<file path="src/rtl/tmr_scrub_ctrl_pkg.sv">
// Shared types for the TMR scrubbing controller: FSM states, replica index
// and the one-hot load-strobe helper.
package tmr_pkg;

    typedef enum logic [1:0] {
        MONITOR = 2'd0,
        RESYNC  = 2'd1,
        NOMAJ   = 2'd2,
        FAIL    = 2'd3
    } tmr_state_e;

    typedef logic [1:0] replica_idx_t;

    function automatic logic [2:0] onehot(input replica_idx_t idx);
        onehot = 3'b001 << idx;
    endfunction

endpackage

</file>
<file path="src/rtl/tmr_scrub_ctrl_if.sv">
// Bundle between the three replica counters / system side and the scrubber.
// The slave modport is the controller's view; master is the surrounding system.
interface tmr_scrub_if #(
    parameter int WIDTH     = 8,
    parameter int ERR_CNT_W = 4
);
    logic                   enable;
    logic [WIDTH-1:0]       q1;
    logic [WIDTH-1:0]       q2;
    logic [WIDTH-1:0]       q3;
    logic                   cnt_en;
    logic [2:0]             load_en;
    logic [WIDTH-1:0]       load_val;
    logic [WIDTH-1:0]       q_out;
    logic                   err_pulse;
    logic                   fail;
    logic [3*ERR_CNT_W-1:0] fault_cnt;
    logic [1:0]             state;

    modport master (
        output enable, q1, q2, q3,
        input  cnt_en, load_en, load_val, q_out, err_pulse, fail, fault_cnt, state
    );

    modport slave (
        input  enable, q1, q2, q3,
        output cnt_en, load_en, load_val, q_out, err_pulse, fail, fault_cnt, state
    );
endinterface

</file>
<file path="src/rtl/tmr_scrub_ctrl_majority_voter.sv">
// Purely combinational 2-of-3 voter: majority value, agreement flags and
// the index of the single disagreeing replica (0 = q1).
module tmr_majority_voter
    import tmr_pkg::*;
#(
    parameter int WIDTH = 8
) (
    input  logic [WIDTH-1:0] i_q1,
    input  logic [WIDTH-1:0] i_q2,
    input  logic [WIDTH-1:0] i_q3,
    output logic [WIDTH-1:0] o_maj,
    output logic             o_all_eq,
    output logic             o_no_maj,
    output replica_idx_t     o_odd_idx
);

    logic w_eq12;
    logic w_eq13;
    logic w_eq23;

    assign w_eq12   = (i_q1 == i_q2);
    assign w_eq13   = (i_q1 == i_q3);
    assign w_eq23   = (i_q2 == i_q3);
    assign o_all_eq = w_eq12 && w_eq13;
    assign o_no_maj = !(w_eq12 || w_eq13 || w_eq23);

    // odd_idx only carries meaning when exactly one replica disagrees
    always_comb begin
        o_maj     = i_q1;
        o_odd_idx = 2'd0;
        if (w_eq12 && w_eq13) begin
            o_maj     = i_q1;
            o_odd_idx = 2'd0;
        end else if (w_eq12) begin
            o_maj     = i_q1;
            o_odd_idx = 2'd2;
        end else if (w_eq13) begin
            o_maj     = i_q1;
            o_odd_idx = 2'd1;
        end else if (w_eq23) begin
            o_maj     = i_q2;
            o_odd_idx = 2'd0;
        end
    end

endmodule

</file>
<file path="src/rtl/tmr_scrub_ctrl.sv">
// Scrubbing controller for a triplicated counter: votes the replicas, reloads a
// single stray replica, counts faults and latches a sticky failure.
module tmr_scrub_ctrl
    import tmr_pkg::*;
#(
    parameter int WIDTH      = 8,
    parameter int ERR_CNT_W  = 4,
    parameter int FAIL_LIMIT = 3
) (
    input  logic        clk,
    input  logic        rst,
    tmr_scrub_if.slave  bus
);

    localparam logic [1:0] ST_MONITOR = MONITOR;
    localparam logic [1:0] ST_RESYNC  = RESYNC;
    localparam logic [1:0] ST_NOMAJ   = NOMAJ;
    localparam logic [1:0] ST_FAIL    = FAIL;

    localparam int                   NMW         = $clog2(FAIL_LIMIT + 1);
    localparam logic [NMW-1:0]       NOMAJ_LIMIT = NMW'(FAIL_LIMIT);
    localparam logic [ERR_CNT_W-1:0] ERR_MAX     = '1;

    logic [1:0]           r_state;
    replica_idx_t         r_sel;
    logic [NMW-1:0]       r_nomaj_cnt;
    logic [ERR_CNT_W-1:0] r_fault_cnt [3];
    logic [WIDTH-1:0]     r_q_out;
    logic                 r_fail;

    logic [WIDTH-1:0]     w_maj;
    logic                 w_all_eq;
    logic                 w_no_maj;
    replica_idx_t         w_odd_idx;

    logic [1:0]           w_next_state;
    replica_idx_t         w_next_sel;
    logic [NMW-1:0]       w_next_nomaj;
    logic                 w_fault_inc;
    logic                 w_cnt_en;
    logic [2:0]           w_load_en;
    logic                 w_err_pulse;

    tmr_majority_voter #(.WIDTH(WIDTH)) u_voter (
        .i_q1      (bus.q1),
        .i_q2      (bus.q2),
        .i_q3      (bus.q3),
        .o_maj     (w_maj),
        .o_all_eq  (w_all_eq),
        .o_no_maj  (w_no_maj),
        .o_odd_idx (w_odd_idx)
    );

    always_comb begin
        w_next_state = r_state;
        w_next_sel   = r_sel;
        w_next_nomaj = r_nomaj_cnt;
        w_fault_inc  = 1'b0;
        w_cnt_en     = 1'b0;
        w_load_en    = 3'b000;
        w_err_pulse  = 1'b0;
        case (r_state)
            ST_MONITOR: begin
                w_cnt_en = bus.enable;
                if (w_no_maj) begin
                    w_next_state = ST_NOMAJ;
                    w_next_nomaj = NMW'(1);
                    w_err_pulse  = 1'b1;
                end else if (!w_all_eq) begin
                    w_next_state = ST_RESYNC;
                    w_next_sel   = w_odd_idx;
                    w_fault_inc  = 1'b1;
                    w_err_pulse  = 1'b1;
                end
            end
            // Good replicas are frozen here, so the live majority is the reload value
            ST_RESYNC: begin
                if (w_no_maj) begin
                    w_next_state = ST_NOMAJ;
                    w_next_nomaj = NMW'(1);
                    w_err_pulse  = 1'b1;
                end else begin
                    w_load_en    = onehot(r_sel);
                    w_next_state = ST_MONITOR;
                end
            end
            ST_NOMAJ: begin
                if (w_all_eq) begin
                    w_next_state = ST_MONITOR;
                end else if (!w_no_maj) begin
                    w_next_state = ST_RESYNC;
                    w_next_sel   = w_odd_idx;
                    w_fault_inc  = 1'b1;
                    w_err_pulse  = 1'b1;
                end else if (r_nomaj_cnt >= NOMAJ_LIMIT) begin
                    w_next_state = ST_FAIL;
                end else begin
                    w_next_nomaj = r_nomaj_cnt + 1'b1;
                end
            end
            default: begin
            end
        endcase
        if (rst) begin
            w_cnt_en    = 1'b0;
            w_load_en   = 3'b000;
            w_err_pulse = 1'b0;
        end
    end

    always_ff @(posedge clk) begin
        if (rst) begin
            r_state     <= ST_MONITOR;
            r_sel       <= '0;
            r_nomaj_cnt <= '0;
            r_q_out     <= '0;
            r_fail      <= 1'b0;
            for (int i = 0; i < 3; i++) begin
                r_fault_cnt[i] <= '0;
            end
        end else begin
            r_state     <= w_next_state;
            r_sel       <= w_next_sel;
            r_nomaj_cnt <= w_next_nomaj;
            if (w_next_state == ST_FAIL) begin
                r_fail <= 1'b1;
            end
            if (r_state != ST_FAIL && !w_no_maj) begin
                r_q_out <= w_maj;
            end
            for (int i = 0; i < 3; i++) begin
                if (w_fault_inc && w_next_sel == 2'(i) && r_fault_cnt[i] != ERR_MAX) begin
                    r_fault_cnt[i] <= r_fault_cnt[i] + 1'b1;
                end
            end
        end
    end

    assign bus.cnt_en    = w_cnt_en;
    assign bus.load_en   = w_load_en;
    assign bus.load_val  = w_maj;
    assign bus.err_pulse = w_err_pulse;
    assign bus.q_out     = r_q_out;
    assign bus.fail      = r_fail;
    assign bus.state     = r_state;
    assign bus.fault_cnt = {r_fault_cnt[2], r_fault_cnt[1], r_fault_cnt[0]};

endmodule
</file>
<file path="src/flat_wrapper.sv">
// flat-port wrapper written by rule: the top's interface ports become plain ports
module tmr_scrub_ctrl_flat import tmr_pkg::*;
#(
    parameter int WIDTH      = 8,
    parameter int ERR_CNT_W  = 4,
    parameter int FAIL_LIMIT = 3
)
  (clk, rst, bus_enable, bus_q1, bus_q2, bus_q3, bus_cnt_en, bus_load_en, bus_load_val, bus_q_out, bus_err_pulse, bus_fail, bus_fault_cnt, bus_state);
  tmr_scrub_if #(.WIDTH(WIDTH), .ERR_CNT_W(ERR_CNT_W)) bus_i ();
  input  logic clk;
  input  logic rst;
  input wire logic [$bits(bus_i.enable)-1:0] bus_enable;
  input wire logic [$bits(bus_i.q1)-1:0] bus_q1;
  input wire logic [$bits(bus_i.q2)-1:0] bus_q2;
  input wire logic [$bits(bus_i.q3)-1:0] bus_q3;
  output wire logic [$bits(bus_i.cnt_en)-1:0] bus_cnt_en;
  output wire logic [$bits(bus_i.load_en)-1:0] bus_load_en;
  output wire logic [$bits(bus_i.load_val)-1:0] bus_load_val;
  output wire logic [$bits(bus_i.q_out)-1:0] bus_q_out;
  output wire logic [$bits(bus_i.err_pulse)-1:0] bus_err_pulse;
  output wire logic [$bits(bus_i.fail)-1:0] bus_fail;
  output wire logic [$bits(bus_i.fault_cnt)-1:0] bus_fault_cnt;
  output wire logic [$bits(bus_i.state)-1:0] bus_state;
  assign bus_i.enable = bus_enable;
  assign bus_i.q1 = bus_q1;
  assign bus_i.q2 = bus_q2;
  assign bus_i.q3 = bus_q3;
  assign bus_cnt_en = bus_i.cnt_en;
  assign bus_load_en = bus_i.load_en;
  assign bus_load_val = bus_i.load_val;
  assign bus_q_out = bus_i.q_out;
  assign bus_err_pulse = bus_i.err_pulse;
  assign bus_fail = bus_i.fail;
  assign bus_fault_cnt = bus_i.fault_cnt;
  assign bus_state = bus_i.state;
  tmr_scrub_ctrl #(.WIDTH(WIDTH), .ERR_CNT_W(ERR_CNT_W), .FAIL_LIMIT(FAIL_LIMIT)) u_core (.clk(clk), .rst(rst), .bus(bus_i));
endmodule
</file>
<file path="config.mk">
export PLATFORM = asap7
export DESIGN_NAME = tmr_scrub_ctrl_flat
export DESIGN_NICKNAME = d
export VERILOG_FILES = /design/src/rtl/tmr_scrub_ctrl_pkg.sv /design/src/rtl/tmr_scrub_ctrl_if.sv /design/src/rtl/tmr_scrub_ctrl_majority_voter.sv /design/src/rtl/tmr_scrub_ctrl.sv /design/src/flat_wrapper.sv
export SDC_FILE = /design/constraint.sdc
export NUM_CORES = 1
export LEC_CHECK = 0
export CAP_MARGIN = 20
export CORE_MARGIN = 2
export CORE_UTILIZATION = 68
export CORNER = BC
export CTS_BUF_LIST = BUFx16f_ASAP7_75t_R
export DETAILED_ROUTE_END_ITERATION = 6
export DONT_BUFFER_PORTS = 1
export PLACE_DENSITY = 0.87
export SYNTH_ARGS = -nofsm -noshare
export SYNTH_HDL_FRONTEND = slang
export SYNTH_SLANG_ARGS = --single-unit
</file>
<file path="constraint.sdc">
# times in ps, capacitances in fF
create_clock -name clk -period 600 [get_ports clk]
set_input_delay 120 -clock clk [delete_from_list [all_inputs] [get_ports clk]]
set_output_delay 120 -clock clk [all_outputs]
set_load 0.5 [all_outputs]
</file>
<file path="asap7_excerpts/config.mk">
# Excerpt of asap7/config.mk
# A value set with ?= is a default, which the design's own settings replace.
export DONT_USE_CELLS          = *x1p*_ASAP7* *xp*_ASAP7*
export DONT_USE_CELLS          += SDF* ICG*
export MIN_ROUTING_LAYER       ?= M2
export MIN_CLK_ROUTING_LAYER   ?= M4
export MAX_ROUTING_LAYER       ?= M7
</file>
<file path="asap7_excerpts/tech.lef">
# Excerpt of asap7/lef/asap7_tech_1x_201209.lef
LAYER M2
  TYPE ROUTING ;
  DIRECTION HORIZONTAL ;
  WIDTH 0.018 ;
  PITCH 0.045 0.036 ;
END M2
LAYER M3
  TYPE ROUTING ;
  DIRECTION VERTICAL ;
  PITCH 0.036 ;
  WIDTH 0.018 ;
END M3
LAYER M4
  TYPE ROUTING ;
  DIRECTION HORIZONTAL ;
  PITCH 0.048 ;
  WIDTH 0.024 ;
END M4
LAYER M5
  TYPE ROUTING ;
  DIRECTION VERTICAL ;
  PITCH 0.048 ;
  WIDTH 0.024 ;
END M5
LAYER M6
  TYPE ROUTING ;
  DIRECTION HORIZONTAL ;
  PITCH 0.064 ;
  WIDTH 0.032 ;
END M6
LAYER M7
  TYPE ROUTING ;
  DIRECTION VERTICAL ;
  PITCH 0.064 ;
  WIDTH 0.032 ;
  TYPE ROUTING ;
  DIRECTION VERTICAL ;
END M7
# Excerpt of asap7/lef/asap7sc7p5t_28_R_1x_220121a.lef
SITE asap7sc7p5t
  CLASS CORE ;
  SIZE 0.054 BY 0.270 ;
END asap7sc7p5t
</file>
<file path="asap7_excerpts/setRC.tcl">
# Excerpt of asap7/setRC.tcl
# kohm/um and fF/um, for estimates until the routed wires are extracted.
set_layer_rc -layer M2 -resistance 4.62311E-02 -capacitance 1.84542E-01
set_layer_rc -layer M3 -resistance 3.63251E-02 -capacitance 1.53955E-01
set_layer_rc -layer M4 -resistance 2.03083E-02 -capacitance 1.89434E-01
set_layer_rc -layer M5 -resistance 1.93005E-02 -capacitance 1.71593E-01
set_layer_rc -layer M6 -resistance 1.18619E-02 -capacitance 1.76146E-01
set_layer_rc -layer M7 -resistance 1.25311E-02 -capacitance 1.47030E-01
set_wire_rc -signal -resistance 3.23151E-02 -capacitance 1.73323E-01
set_wire_rc -clock -resistance 5.13971E-02 -capacitance 1.44549E-01
</file>
<file path="asap7_excerpts/cells.lib">
/* An excerpt, not the whole library; the values are those that the flow read. It holds, for a
   selection of cell families, the type with the most instances after synthesis (run 1). Some cells
   of the worst setup path after synthesis (run 1) are included. Delay tables are given for some
   arcs of that path, cut to the rows and columns near its slews and loads. Further tables are
   examples, with their first few index points only. All files have the units and conditions of the
   first. Everything else is left out. */
/* asap7/lib/NLDM/asap7sc7p5t_AO_RVT_FF_nldm_211120.lib.gz */
library (asap7sc7p5t_AO_RVT_FF_nldm_211120) {
  delay_model : table_lookup;
  capacitive_load_unit (1,ff);
  leakage_power_unit : "1pW";
  time_unit : "1ps";
  voltage_unit : "1V";
  nom_temperature : 0;
  nom_voltage : 0.77;
  operating_conditions (PVT_0P77V_0C) {
    process : 1;
    temperature : 0;
    voltage : 0.77;
  }
  cell (AO21x1_ASAP7_75t_R) {
    area : 0.08748;
    leakage_power () {
      value : 82.0151;
    }
    pin (Y) {
      direction : output;
      function : "(A1 * A2) + (B)";
    }
    pin (A1) {
      direction : input;
      capacitance : 0.620008;
    }
    pin (A2) {
      direction : input;
      capacitance : 0.634173;
    }
    pin (B) {
      direction : input;
      capacitance : 0.634463;
    }
  }
}
/* asap7/lib/NLDM/asap7sc7p5t_INVBUF_RVT_FF_nldm_220122.lib.gz */
library (asap7sc7p5t_INVBUF_RVT_FF_nldm_211120) {
  lu_table_template (delay_template_7x7_x1) {
    variable_1 : input_net_transition;
    variable_2 : total_output_net_capacitance;
  }
  cell (BUFx3_ASAP7_75t_R) {
    area : 0.08748;
    pin (Y) {
      direction : output;
      function : "A";
      timing () {
        related_pin : "A";
        timing_sense : positive_unate;
        timing_type : combinational;
        cell_rise (delay_template_7x7_x1) {
          index_1 ("5, 10, 20");
          index_2 ("5.76, 11.52");
          values ( \
            "16.1685, 21.4832", \
            "17.6644, 22.9715", \
            "20.3944, 25.6585" \
          );
        }
      }
    }
    pin (A) {
      direction : input;
      capacitance : 0.693513;
    }
  }
  cell (INVx1_ASAP7_75t_R) {
    area : 0.04374;
    leakage_power () {
      value : 32.6162;
    }
    pin (Y) {
      direction : output;
      function : "!A";
    }
    pin (A) {
      direction : input;
      capacitance : 0.683716;
    }
  }
}
/* asap7/lib/NLDM/asap7sc7p5t_SIMPLE_RVT_FF_nldm_211120.lib.gz */
library (asap7sc7p5t_SIMPLE_RVT_FF_nldm_250407) {
  lu_table_template (delay_template_7x7) {
    variable_1 : input_net_transition;
    variable_2 : total_output_net_capacitance;
  }
  cell (AND4x1_ASAP7_75t_R) {
    area : 0.10206;
    pin (Y) {
      direction : output;
      function : "(A * B * C * D)";
      timing () {
        related_pin : "D";
        timing_sense : positive_unate;
        timing_type : combinational;
        cell_rise (delay_template_7x7) {
          index_1 ("5, 10");
          index_2 ("0.72, 1.44, 2.88, 5.76");
          values ( \
            "21.5407, 24.4278, 29.2699, 37.665", \
            "22.1376, 25.022, 29.858, 38.2563" \
          );
        }
      }
    }
    pin (A) {
      direction : input;
      capacitance : 0.65759;
    }
    pin (B) {
      direction : input;
      capacitance : 0.613859;
    }
    pin (C) {
      direction : input;
      capacitance : 0.612111;
    }
    pin (D) {
      direction : input;
      capacitance : 0.630056;
    }
  }
  cell (NAND2x1_ASAP7_75t_R) {
    area : 0.08748;
    pin (Y) {
      direction : output;
      function : "(!A) + (!B)";
      timing () {
        related_pin : "B";
        timing_sense : negative_unate;
        timing_type : combinational;
        cell_fall (delay_template_7x7) {
          index_1 ("10, 20");
          index_2 ("0.72, 1.44");
          values ( \
            "6.2146, 8.04685", \
            "7.52647, 9.95867" \
          );
        }
      }
    }
    pin (A) {
      direction : input;
      capacitance : 1.07898;
    }
    pin (B) {
      direction : input;
      capacitance : 1.08055;
    }
  }
  cell (XNOR2x2_ASAP7_75t_R) {
    area : 0.16038;
    pin (Y) {
      direction : output;
      function : "(A * B) + (!A * !B)";
      timing () {
        related_pin : "A";
        timing_sense : non_unate;
        timing_type : combinational;
        cell_rise (delay_template_7x7) {
          index_1 ("5, 10, 20");
          index_2 ("1.44, 2.88");
          values ( \
            "20.7353, 23.0027", \
            "21.8907, 24.1635", \
            "23.9129, 26.1828" \
          );
        }
      }
    }
    pin (A) {
      direction : input;
      capacitance : 1.08224;
    }
    pin (B) {
      direction : input;
      capacitance : 1.01434;
    }
  }
}
/* asap7/lib/NLDM/asap7sc7p5t_SEQ_RVT_FF_nldm_220123.lib */
library (asap7sc7p5t_SEQ_RVT_FF_nldm_220123) {
  power_lut_template (passive_power_template_7x1) {
    variable_1 : input_transition_time;
  }
  cell (DFFHQNx1_ASAP7_75t_R) {
    area : 0.2916;
    leakage_power () {
      value : 150.698;
    }
    pin (QN) {
      direction : output;
      function : "IQN";
    }
    pin (CLK) {
      direction : input;
      capacitance : 0.52201;
      internal_power () {
        when : "(!D * !QN)";
        fall_power (passive_power_template_7x1) {
          index_1 ("5, 10");
          values ( \
            "0.729938, 0.724046" \
          );
        }
      }
    }
    pin (D) {
      direction : input;
      capacitance : 0.62135;
    }
    ff (IQN,IQNN) {
      clocked_on : "CLK";
      next_state : "!D";
    }
  }
}
</file>
* Word-level counts from Yosys, hierarchy flattened *
Memory sizes are Yosys's and may differ from the RTL's.
Cells that the tools add are included.

word-level totals
  register bits after elaboration = 15
  memory bits (writable) = 12
  bits of input ports = 27
  output and inout bits = 36
  memories = 1

memory list
  name                words  bits a word  rd ports  clocked after Yosys merged registers in  wr ports  RTL line              RTL
  u_core.r_fault_cnt  3      4            3         0                                        3         tmr_scrub_ctrl.sv:27  logic [ERR_CNT_W-1:0] r_fault_cnt [3];

operators by class
  add/sub/neg operators = 4
  order comparisons = 1
  eq/ne operators = 16
  shifts and indexed selects = 1
  muxes and demuxes = 51
  bitwise operators = 3
  reductions and logical operators = 15

operators with widths
  kind                                                  count
  2-to-1 mux 8 bit                                      4
  2-to-1 mux 2 bit                                      15
  equality test 8 bit                                   3
  2-to-1 mux 1 bit                                      21
  adder 4 x 1 -> 4 bit (second input constant)          3
  2-to-1 mux 4 bit                                      3
  != test 4 bit (second input constant)                 3
  != test 2 bit (second input constant)                 5
  2-to-1 mux 3 bit                                      3
  logical AND 1 bit                                     8
  case mux 2 bit (2 select lines)                       2
  equality test 2 bit (second input constant)           3
  case mux 2 bit (3 select lines)                       1
  AND reduction 5 bit                                   1
  equality test 2 x 1 -> 1 bit (second input constant)  2
  logical NOT 2 bit                                     2
  bitwise OR 1 bit                                      3
  case mux 1 bit (3 select lines)                       1
  << shifter 1 x 2 -> 3 bit (first input constant)      1
  adder 2 x 1 -> 2 bit (second input constant)          1
  >= comparator 2 bit (second input constant)           1
  logical OR 1 bit                                      2
  case mux 1 bit (2 select lines)                       1
  nonzero test 2 bit                                    1
  OR reduction 2 bit                                    1

* Logic depth before layout (Yosys ltp) *
Gate-level depths: netlist (run 1).

  depth in word-level cells = 13
  mapped depth = 8
  depth with buffers taken out = 7

* Modules after synthesis *
From an unflattened synthesis (run 1), not the netlist that was laid out.

unflattened totals
  cell total of the unflattened synthesis = 218
  area total of the unflattened synthesis = 26.958 um^2

modules (own cells, without submodules)
  module              instances  cells an instance  area each (um^2)  sequential area each (um^2)
  tmr_scrub_ctrl      1          161                19.712            7.873
  tmr_majority_voter  1          57                 7.246             0.000

* Least setup slack after synthesis (run 1) *
Ideal clock, no wire load.

  kind = input -> output
  from = input port bus_q1[1]
  to = output port bus_load_en[0]
  arrival = 268.4 ps
  data required time = 480.0 ps
  path slack = 211.6 ps
  stages on the path = 8
  buffers on the path = 2
  cells stage by stage = XNOR2x2 > AND4x1 > NAND2x1 > BUFx3 > NAND2x2 > BUFx3 > AND3x1 > AND3x1

between the ends
  longest elaborated chain between the ends = 6
  elaborated cells on any way between the ends = 7
  classes of those cells = eq/ne: 2; mux: 3; reduce/logical: 2

RTL lines
  what                                           RTL line                                                                  RTL
  start: declaration                             flat_wrapper.sv:13                                                        input wire logic [$bits(bus_i.q1)-1:0] bus_q1;
  equality test 8 bit, on equally long branches  tmr_scrub_ctrl_majority_voter.sv:21, tmr_scrub_ctrl_majority_voter.sv:22
  logical OR 1 bit * (2 in a row)                tmr_scrub_ctrl_majority_voter.sv:25                                       assign o_no_maj = !(w_eq12 || w_eq13 || w_eq23);
  2-to-1 mux 3 bit *                             tmr_scrub_ctrl.sv:78                                                      if (w_no_maj) begin
  2-to-1 mux 3 bit *                             tmr_scrub_ctrl.sv:62                                                      case (r_state)
  2-to-1 mux 3 bit *                             tmr_scrub_ctrl.sv:104                                                     if (rst) begin
  end: declaration                               flat_wrapper.sv:17                                                        output wire logic [$bits(bus_i.load_en)-1:0] bus_load_en;

Mark *: on every way between the ends. The rest lies on a longest branch, timed or not.

* Worst setup path in the final report (run 1) *
  from = input port bus_q2[2]
  to = output port bus_load_en[0]

between the ends
  longest elaborated chain between the ends = 6
  elaborated cells on any way between the ends = 7
  classes of those cells = eq/ne: 2; mux: 3; reduce/logical: 2

RTL lines
  what                 RTL line                             RTL
  start: declaration   flat_wrapper.sv:14                   input wire logic [$bits(bus_i.q2)-1:0] bus_q2;
  equality test 8 bit  tmr_scrub_ctrl_majority_voter.sv:21  assign w_eq12 = (i_q1 == i_q2);
  logical OR 1 bit     tmr_scrub_ctrl_majority_voter.sv:25
  logical OR 1 bit *   tmr_scrub_ctrl_majority_voter.sv:25
  2-to-1 mux 3 bit *   tmr_scrub_ctrl.sv:78
  2-to-1 mux 3 bit *   tmr_scrub_ctrl.sv:62
  2-to-1 mux 3 bit *   tmr_scrub_ctrl.sv:104

Marks and branches as above.

* Use of the excerpt's cells after synthesis (run 1) *
instances and area
  cell              count  area of all instances (um^2)
  INVx1             31     1.356
  DFFHQNx1          27     7.873
  AO21x1            25     2.187
  XNOR2x2           17     2.726
  AND4x1            7      0.714
  NAND2x1           6      0.525
  BUFx3             3      0.262
  other types (25)  100    11.241
  total             216    26.886

* Slew, load and delay along the worst setup path after synthesis (run 1) *
Ideal clock, no wire load.

start of the path
  kind = input -> output
  input arrival = 120.0 ps

arcs
  cell     timing arc  transitions   input slew (ps)  fanout  load (fF)  cell delay (ps)
  XNOR2x2  A to Y      fall to rise  0.0              1       0.63       18.3
  AND4x1   D to Y      rise to rise  6.6              3       2.18       27.1
  NAND2x1  B to Y      rise to fall  19.0             2       1.35       9.5
  BUFx3    A to Y      fall to fall  12.2             10      8.94       21.4
  NAND2x2  A to Y      fall to rise  17.9             4       2.95       14.1
  BUFx3    A to Y      rise to rise  18.2             10      6.07       20.2
  AND3x1   C to Y      rise to rise  15.4             2       1.29       20.5
  AND3x1   C to Y      rise to rise  12.7             1       0.50       17.3

end of the path
  arrival = 268.4 ps
  data required time = 480.0 ps
  path slack = 211.6 ps

==> results of run 1 <==
==> final cells by class <==
class	instances	share of cell area, %
Multi-Input combinational cell	148	58.7
Tap cell	44	4.50
Sequential cell	27	27.6
Inverter	31	4.75
Clock buffer	4	4.50
==> critical path, cell delays in order <==
cell     delay, ps
XNOR2x1         14
AND4x1          51
AOI22x1         28
NAND2x2         29
AND3x1          24
AND3x1          19
==> cell usage in the layout, fill, tap and decap left out, drive strengths merged <==
| master | synthesis | final |
|---|---|---|
| AND2 | 7 | 7 |
| AND3 | 17 | 17 |
| AND4 | 9 | 9 |
| AND5 | 5 | 5 |
| AO21 | 26 | 26 |
| AO22 | 2 | 2 |
| AO32 | 2 | 2 |
| AOI21 | 5 | 5 |
| AOI22 | 1 | 1 |
| BUF | 10 | 4 |
| DFFHQN | 27 | 27 |
| INV | 31 | 31 |
| NAND2 | 8 | 8 |
| NOR2 | 5 | 5 |
| NOR3 | 1 | 1 |
| OA21 | 2 | 2 |
| OA211 | 13 | 13 |
| OAI21 | 3 | 3 |
| OR2 | 4 | 4 |
| OR3 | 7 | 7 |
| OR4 | 5 | 5 |
| XNOR2 | 26 | 26 |
==> cells by family (layout without fill, tap and decap cells) <==
| group | count (synthesis) | count (layout) |
|---|---|---|
| xor gates and xnor gates | 26 | 26 |
| AOI/OAI and AO/OA | 54 | 54 |
| buffers and inverters | 41 | 35 |
| DFF | 27 | 27 |
| and+or+nand+nor | 68 | 68 |
==> through the flow <==
| stage | util [%] | hold WS [ps] | setup WS, ps |
|---|---|---|---|
| after floorplan | - | 37.2 | 212 |
| after global placement | 73.9 | 38.3 | 195 |
| after detailed placement | 73.9 | 38.6 | 191 |
| after CTS | 77.4 | 38.9 | 191 |
| after global routing | 77.4 | 40.5 | 182 |
| final | 77.4 | 38.8 | 189 |
==> state kept, by name, summed over array words and instances, names as in the netlist <==
register and count:
u_core.bus.fail 1, u_core.bus.q_out 8, u_core.bus.state 2, u_core.r_fault_cnt 12, u_core.r_nomaj_cnt 2, u_core.r_sel 2
==> power breakdown <==
| group | switching [mW] | internal, mW |
|---|---|---|
| Sequential | 0.00231 | 0.0707 |
| Combinational | 0.00936 | 0.0143 |
| Clock | 0.0259 | 0.0607 |
| Total | 0.0375 | 0.146 |
==> worst max path at each step <==
stage               startpoint  cells after the start             end
detailed placement   bus_q2[3]                      6  bus_load_en[0]
finish               bus_q2[2]                      6  bus_load_en[0]
floorplan            bus_q1[1]                      8  bus_load_en[0]
CTS                  bus_q2[3]                      6  bus_load_en[0]
global placement     bus_q2[3]                      6  bus_load_en[0]
global route         bus_q2[3]                      6  bus_load_en[0]
==> per-layer routing <==
metal | global-route usage, % | up-vias | part of all wire, % | wire (um)
M3 | 13.2 | 174 | 47 | 274
M1 | - | 725 | - | -
M5 | 2.18 | 0 | 6.3 | 37
M2 | 12.8 | 1023 | 32 | 186
M6 | 0 | 0 | 0 | 0
M7 | 0 | - | 0 | 0
M4 | 3.90 | 40 | 15 | 89
==> key figures, run 1 <==
STA
  – Final number of setup-violating endpoints: 0
  – Max Slew Vio Count: 0
  – Period utilization: 68.5%
  – Actual slew at the worst max-slew pin: 101 ps
  – Period minus WS final: 411 ps
  – Setup TNS: 0 ps
  – RSZ-0062 raised after global routing: no
  – Fin Clk Skew: 1.80 ps
  – Slew margin rel.: 68.5%
  – Fmax achieved: 2430 MHz
  – Fin. Hold Viols: 0

Synthesis
  – Synth cell types: 32
  – Syn Nets: 243
  – Flops & latches, synth: 27
  – Count leader, synth: INVx1
  – XOR/XNOR Fraction of Synth Area: 16.0%
  – Synth top area share: 29.3%
  – Syn_area_per_cell: 0.124 sq um
  – Synth Cell Area: 26.9 sq um
  – FFs w/ async S/R, synth: 0%
  – Synth warn: 1
  – Adder-cell share of the synthesized area: 0%
  – Compound-Gate Fraction of Synth Area: 20.8%
  – Top_reg_cell synth: DFFHQNx1
  – Largest family of logic cells by synthesized area: simple AND/OR/NAND/NOR gates
  – Seq/Total Area, Yosys: 29.3%
  – Post-Syn Instances: 216
  – Main area contributors after synthesis: DFFHQNx1, XNOR2x2, AO21x1
  – Area leader, netlist: DFFHQNx1
  – Post-synthesis simple-gate area fraction: 25.4%
  – Most frequent cells after synthesis: INVx1, DFFHQNx1, AO21x1

Floorplanning
  – Top Ports: 63
  – Total core area: 36.9 sq um
  – Die Y: 10.3 um
  – Num rows: 22
  – Initial core utilization: 72.9%
  – Die Wd: 10.3 um
  – Die Footprint: 106 sq um

Finish
  – Final net count: 238
  – Design area: 28.5 sq um
  – Non-Filler Instances: 254
  – Syn-to-layout area delta: 6.13%
  – Share of cells above drive strength 1: 26.7%
  – Register area: 7.87 sq um
  – Area of the multi-input gates: 16.7 sq um
  – Antenna diode count: 0
  – Fillcell total: 187

Power and ir drop
  – Leak Pwr: 19.4 nW
  – Pwr Density: 6420 nW/um^2
  – Final Total Pwr: 183 uW
  – Peak supply drop: 2580 uV

Route
  – DRC Markers: 0
  – 1st-pass router iterations: 3
  – Vias per cell: 7.72
  – Drt total wl: 587 um
  – Routed len/inst: 2.31 um
  – Post-route ant nets: 0
  – Initial DRC count: 20
  – Via count: 1,962

Worst setup path
  – Beginning of the worst register-to-register path: u_core.bus.state[0]
  – Peak fanout along the critical path: 13
  – Setup CP Type: in -> out
  – Worst Path Arrival: 291 ps
  – Reg2Reg Setup Slack: 395 ps
  – CP startpoint kind: primary input
  – Setup crit end kind: output pin
  – Worst R2R End: u_core.r_fault_cnt[0][6]
  – Required time worst endpoint: 480 ps
  – R2R depth: 6

Hold path
  – Min-delay src: u_core.r_fault_cnt[0][7]
  – Worst Hold End: u_core.r_fault_cnt[0][7]
  – WHS Path Cells: 1
  – Hold WC Path Type: reg -> reg

Job
  – Max Cap Viol: 0

Clocking
  – H-tree depth: 1
  – Worst-path clk slew: 10 ps
  – Post-CTS setup buffer count: 0
  – Post-CTS sizing: 0
  – Total clock buffers created by CTS: 3
  – Clock sink total: 27
  – Max clock buf depth: 2
  – CTS tree: built
  – Worst-skew pair later-pin latency: 31 ps
  – Hold Buf Count CTS: 0
  – CTS root buffer: BUFx16f

Placed design
  – Placed instance area: 27.3 sq um
  – Cells after DPL: 250
  – Final GP Congestion: 0.541
  – Port Buf Inserts: 0
  – Dpl hpwl: 478 um

Run status
  – Status: finished clean

Global route
  – GRT overflow: 0
  – Largest net degree at the start of global routing: 24
  – GR Util All Layers: 6.59%
  – First-pass GRT wire length: 926 um
  – Vias in the first global route: 1,822
No activity file was read; power rests on OpenSTA's default activity.
==> run 2, diff against run 1 <==
- CORE_UTILIZATION: 68 -> 63
- PLACE_DENSITY: 0.87 -> 0.81
- clock period: 600 -> 425 ps (I/O delays scaled with it)
==> run 2 against run 1 <==
  * Non-clock buffer count unchanged
  * Clock skew shrank 0.49 ps
  * Highest routed layer unchanged
  * Setup slack worse by 100 ps
  * Clock-buffer cell count shrank 1
  * Clock power rose by 15%
==> key figures, run 2 (synthesized netlist as in run 1, its figures left out) <==
Run status
  – Status: finished clean

Route
  – 1st-pass router iterations: 3
  – Routed len/inst: 2.33 um
  – M2 wire length: 182 um
  – Post-route ant nets: 0
  – Drt total wl: 597 um
  – DRC Markers: 0
  – Vias per cell: 7.61
  – M4 Wirelength: 96 um
  – Initial DRC count: 30
  – Via count: 1,948
  – WL M3: 273 um

Power and ir drop
  – Final Total Pwr: 237 uW
  – Leak Pwr: 19.1 nW
  – Pwr Density: 8350 nW/um^2
  – Peak supply drop: 3660 uV

STA
  – Fin Clk Skew: 1.31 ps
  – Period minus WS final: 340 ps
  – Period utilization: 80.0%
  – Slew margin rel.: 69.1%
  – Fmax achieved: 2940 MHz
  – Setup TNS: 0 ps
  – Final number of setup-violating endpoints: 0
  – Fin. Hold Viols: 0
  – Actual slew at the worst max-slew pin: 98.9 ps
  – RSZ-0062 raised after global routing: no
  – Max Slew Vio Count: 0

Global route
  – First-pass GRT wire length: 918 um
  – GRT overflow: 0
  – Vias in the first global route: 1,824
  – GR Util All Layers: 6.48%
  – Largest net degree at the start of global routing: 24

Worst setup path
  – Setup CP Type: in -> out
  – Crit-path cells: XNOR2x1 > AND4x1 > AOI22x1 > NAND2x2 > AND3x1 > AND3x1
  – Cell family with most CP delay: simple AND/OR/NAND/NOR gates
  – Reg2Reg Setup Slack: 218 ps
  – Crit path buffers/inverters: 0
  – Setup crit end kind: output pin
  – Most common cell on crit path: AND3x1
  – Required time worst endpoint: 340 ps
  – Largest stage delay on the critical path: 52 ps
  – Worst R2R End: u_core.r_fault_cnt[0][6]
  – R2R depth: 6
  – Peak fanout along the critical path: 13
  – CP max-delay cell: AND4x1
  – Beginning of the worst register-to-register path: u_core.bus.state[0]
  – CP startpoint kind: primary input
  – Worst Path Arrival: 255 ps

Clocking
  – Post-CTS setup buffer count: 0
  – CTS root buffer: BUFx16f
  – Post-CTS sizing: 0
  – Hold Buf Count CTS: 0
  – Worst-path clk slew: 9 ps
  – Clock sink total: 27
  – Worst-skew pair later-pin latency: 29 ps
  – CTS tree: built
  – Total clock buffers created by CTS: 3
  – Max clock buf depth: 2
  – H-tree depth: 1

Floorplanning
  – Die Y: 10.5 um
  – Num rows: 23
  – Top Ports: 63
  – Initial core utilization: 66.8%
  – Die Footprint: 111 sq um
  – Total core area: 40.2 sq um
  – Die Wd: 10.5 um

Placed design
  – Port Buf Inserts: 0
  – Cells after DPL: 252
  – Dpl hpwl: 501 um
  – Placed instance area: 27.3 sq um
  – Final GP Congestion: 0.550

Finish
  – Antenna diode count: 0
  – Design area: 28.3 sq um
  – Non-Filler Instances: 256
  – Fillcell total: 219
  – Most flops, register: u_core.r_fault_cnt
  – Most frequent cells in the layout: INVx1, DFFHQNx1, AO21x1, XNOR2x2, AND3x1
  – Register area: 7.87 sq um
  – Commonest non-fill, non-tap cell in the layout: INVx1
  – Share of cells above drive strength 1: 26.7%
  – Final net count: 238
  – Max FFs per register: 12
  – Syn-to-layout area delta: 5.37%
  – Final Util: 70.4%
  – Area of the multi-input gates: 16.7 sq um

Hold path
  – Worst Hold End: u_core.r_fault_cnt[0][7]
  – WHS Path Cells: 1
  – Hold WC Path Type: reg -> reg
  – Min-delay src: u_core.r_fault_cnt[0][7]

Job
  – Max Cap Viol: 0
-- run 2: per-layer routing --
layer	global-route usage (%)	share of wire (%)	vias up
M1	-	-	723
M2	12.0	30	1021
M3	12.5	46	168
M4	4.34	16	36
M5	2.92	7.4	0
M6	0	0	0
M7	0	0	-
-- run 2: cell type report --
| class | instances | share of cell area (%) |
|---|---|---|
| multi-input cells | 148 | 59.1 |
| flip-flops and latches | 27 | 27.8 |
| inverters | 31 | 4.79 |
| well taps | 46 | 4.73 |
| clock buffers | 3 | 3.40 |
| clock inverters | 1 | 0.206 |
-- run 2: worst max-delay path by stage --
stage                          end  slack, ps  startpoint  depth (start not counted)
finish              bus_load_en[2]         85   bus_q2[3]                          6
global route        bus_load_en[0]         79   bus_q2[3]                          6
CTS                 bus_load_en[0]         85   bus_q2[3]                          6
detailed placement  bus_load_en[0]         86   bus_q2[3]                          6
global placement    bus_load_en[0]         90   bus_q2[3]                          6
floorplan           bus_load_en[0]        107   bus_q1[1]                          8
-- run 2: report_power, final --
part | switching (mW) | internal (mW)
clock | 0.0346 | 0.0653
sequential | 0.00333 | 0.100
combinational | 0.0131 | 0.0201
-- run 2: stage by stage --
stage / worst slack [ps] / hold WS [ps]
floorplan: 107 / 37.2
global placement: 90.4 / 38.2
detailed placement: 85.8 / 39.7
CTS: 85.4 / 40.0
global route: 79.4 / 41.6
finish: 85.1 / 39.7
==> run 3, diff against run 2 <==
- clock period: 425 -> 330 ps (I/O delays scaled with it)
==> run 3 against run 2 <==
  * Clock-buffer cell count up 1
  * Via count down 2.5%
  * Combinational power up 32%
  * Highest routed layer unchanged
  * Sequential share of layout area down 0.51 points
  * Global-route usage down 0.22 points
  * Sequential cell count unchanged
  * Sequential power up 29%
==> key figures, run 3 (synthesized netlist as in run 1, its figures left out) <==
Worst setup path
  – Worst Path Arrival: 223 ps
  – Setup CP Type: in -> out
  – CP max-delay cell: NAND2x2
  – Reg2Reg Setup Slack: 124 ps
  – CP startpoint kind: primary input
  – Setup crit end kind: output pin
  – Beginning of the worst register-to-register path: u_core.bus.state[0]
  – Cell family with most CP delay: simple AND/OR/NAND/NOR gates
  – Largest stage delay on the critical path: 34 ps
  – Most common cell on crit path: AND3x1
  – Crit path buffers/inverters: 0
  – R2R depth: 6
  – Worst R2R End: u_core.r_fault_cnt[0][6]
  – Peak fanout along the critical path: 13
  – Required time worst endpoint: 264 ps
  – Crit-path cells: XNOR2x2 > AND4x1 > NAND2x1 > NAND2x2 > AND3x1 > AND3x1

Floorplanning
  – Num rows: 23
  – Die Footprint: 111 sq um
  – Initial core utilization: 66.8%
  – Total core area: 40.2 sq um
  – Die Y: 10.5 um
  – Die Wd: 10.5 um
  – Top Ports: 63

Hold path
  – Min-delay src: rst
  – Hold WC Path Type: in -> reg
  – WHS Path Cells: 1
  – Worst Hold End: u_core.r_fault_cnt[0][7]

Clocking
  – Hold Buf Count CTS: 0
  – Worst-skew pair later-pin latency: 29 ps
  – CTS root buffer: BUFx16f
  – Worst-path clk slew: 10 ps
  – Total clock buffers created by CTS: 3
  – Clock sink total: 27
  – H-tree depth: 1
  – CTS tree: built
  – Max clock buf depth: 2
  – Post-CTS sizing: 0
  – Post-CTS setup buffer count: 0

Finish
  – Share of cells above drive strength 1: 27.7%
  – Max FFs per register: 12
  – Syn-to-layout area delta: 7.32%
  – Antenna diode count: 0
  – Final net count: 241
  – Most frequent cells in the layout: INVx1, DFFHQNx1, AO21x1, XNOR2x2, AND3x1
  – Commonest non-fill, non-tap cell in the layout: INVx1
  – Most flops, register: u_core.r_fault_cnt
  – Design area: 28.9 sq um
  – Non-Filler Instances: 259
  – Final Util: 71.7%

Placed design
  – Placed instance area: 27.6 sq um
  – Port Buf Inserts: 0
  – Dpl hpwl: 484 um
  – Place WS: 42.0 ps
  – Cells after DPL: 255
  – Final GP Congestion: 0.548

Route
  – Routed len/inst: 2.23 um
  – Initial DRC count: 24
  – DRC Markers: 0
  – Vias per cell: 7.34
  – Via count: 1,900
  – Post-route ant nets: 0
  – 1st-pass router iterations: 2
  – Drt total wl: 577 um

STA
  – Worst setup margin: 41.2 ps
  – Hold WS: 29.4 ps
  – Fin Clk Skew: 1.66 ps
  – Fmax achieved: 3460 MHz
  – Setup TNS: 0 ps
  – Period utilization: 87.5%
  – RSZ-0062 raised after global routing: no
  – Period minus WS final: 289 ps
  – Slew margin rel.: 77.9%
  – Actual slew at the worst max-slew pin: 70.8 ps
  – Max Slew Vio Count: 0
  – Fin. Hold Viols: 0
  – Final number of setup-violating endpoints: 0

Global route
  – Vias in the first global route: 1,777
  – First-pass GRT wire length: 898 um
  – GR Util All Layers: 6.26%
  – GRT overflow: 0
  – Largest net degree at the start of global routing: 23

Power and ir drop
  – Peak supply drop: 4930 uV
  – Leak Pwr: 19.6 nW
  – Final Total Pwr: 334 uW
  – Pwr Density: 11,600 nW/um^2

Run status
  – Status: finished clean

Job
  – Max Cap Viol: 0
-- run 3: per-layer routing --
metal	up-vias	wire, um	GRT usage, %
M3	166	253	11.7
M4	34	96	4.45
M2	973	183	11.9
M5	0	43	2.74
M7	-	0	0
M6	0	0	0
M1	727	-	-
-- run 3: layout make-up --
type	count	area (sq um)
multi-input combinational	148	16.7
fill	198	11.4
sequential	27	7.87
inverter	31	1.36
tap	46	1.34
clock buffer	4	1.28
timing repair buffer	3	0.262
-- run 3: worst max path at each step --
stage	end	slack [ps]	cells after the start	from
after floorplan	bus_load_en[0]	50	8	bus_q1[1]
after global placement	bus_load_en[0]	45	6	bus_q1[1]
after detailed placement	bus_load_en[0]	42	6	bus_q1[1]
after CTS	bus_load_en[0]	42	6	bus_q1[1]
after global routing	bus_load_en[0]	35	6	bus_q1[1]
final	bus_load_en[0]	41	6	bus_q1[4]
-- run 3: power breakdown --
group	total, mW	leakage [nW]	internal [mW]	switching [mW]
clock	0.157	1.30	0.110	0.0467
sequential	0.133	4.42	0.129	0.00424
combinational	0.0440	13.9	0.0268	0.0172
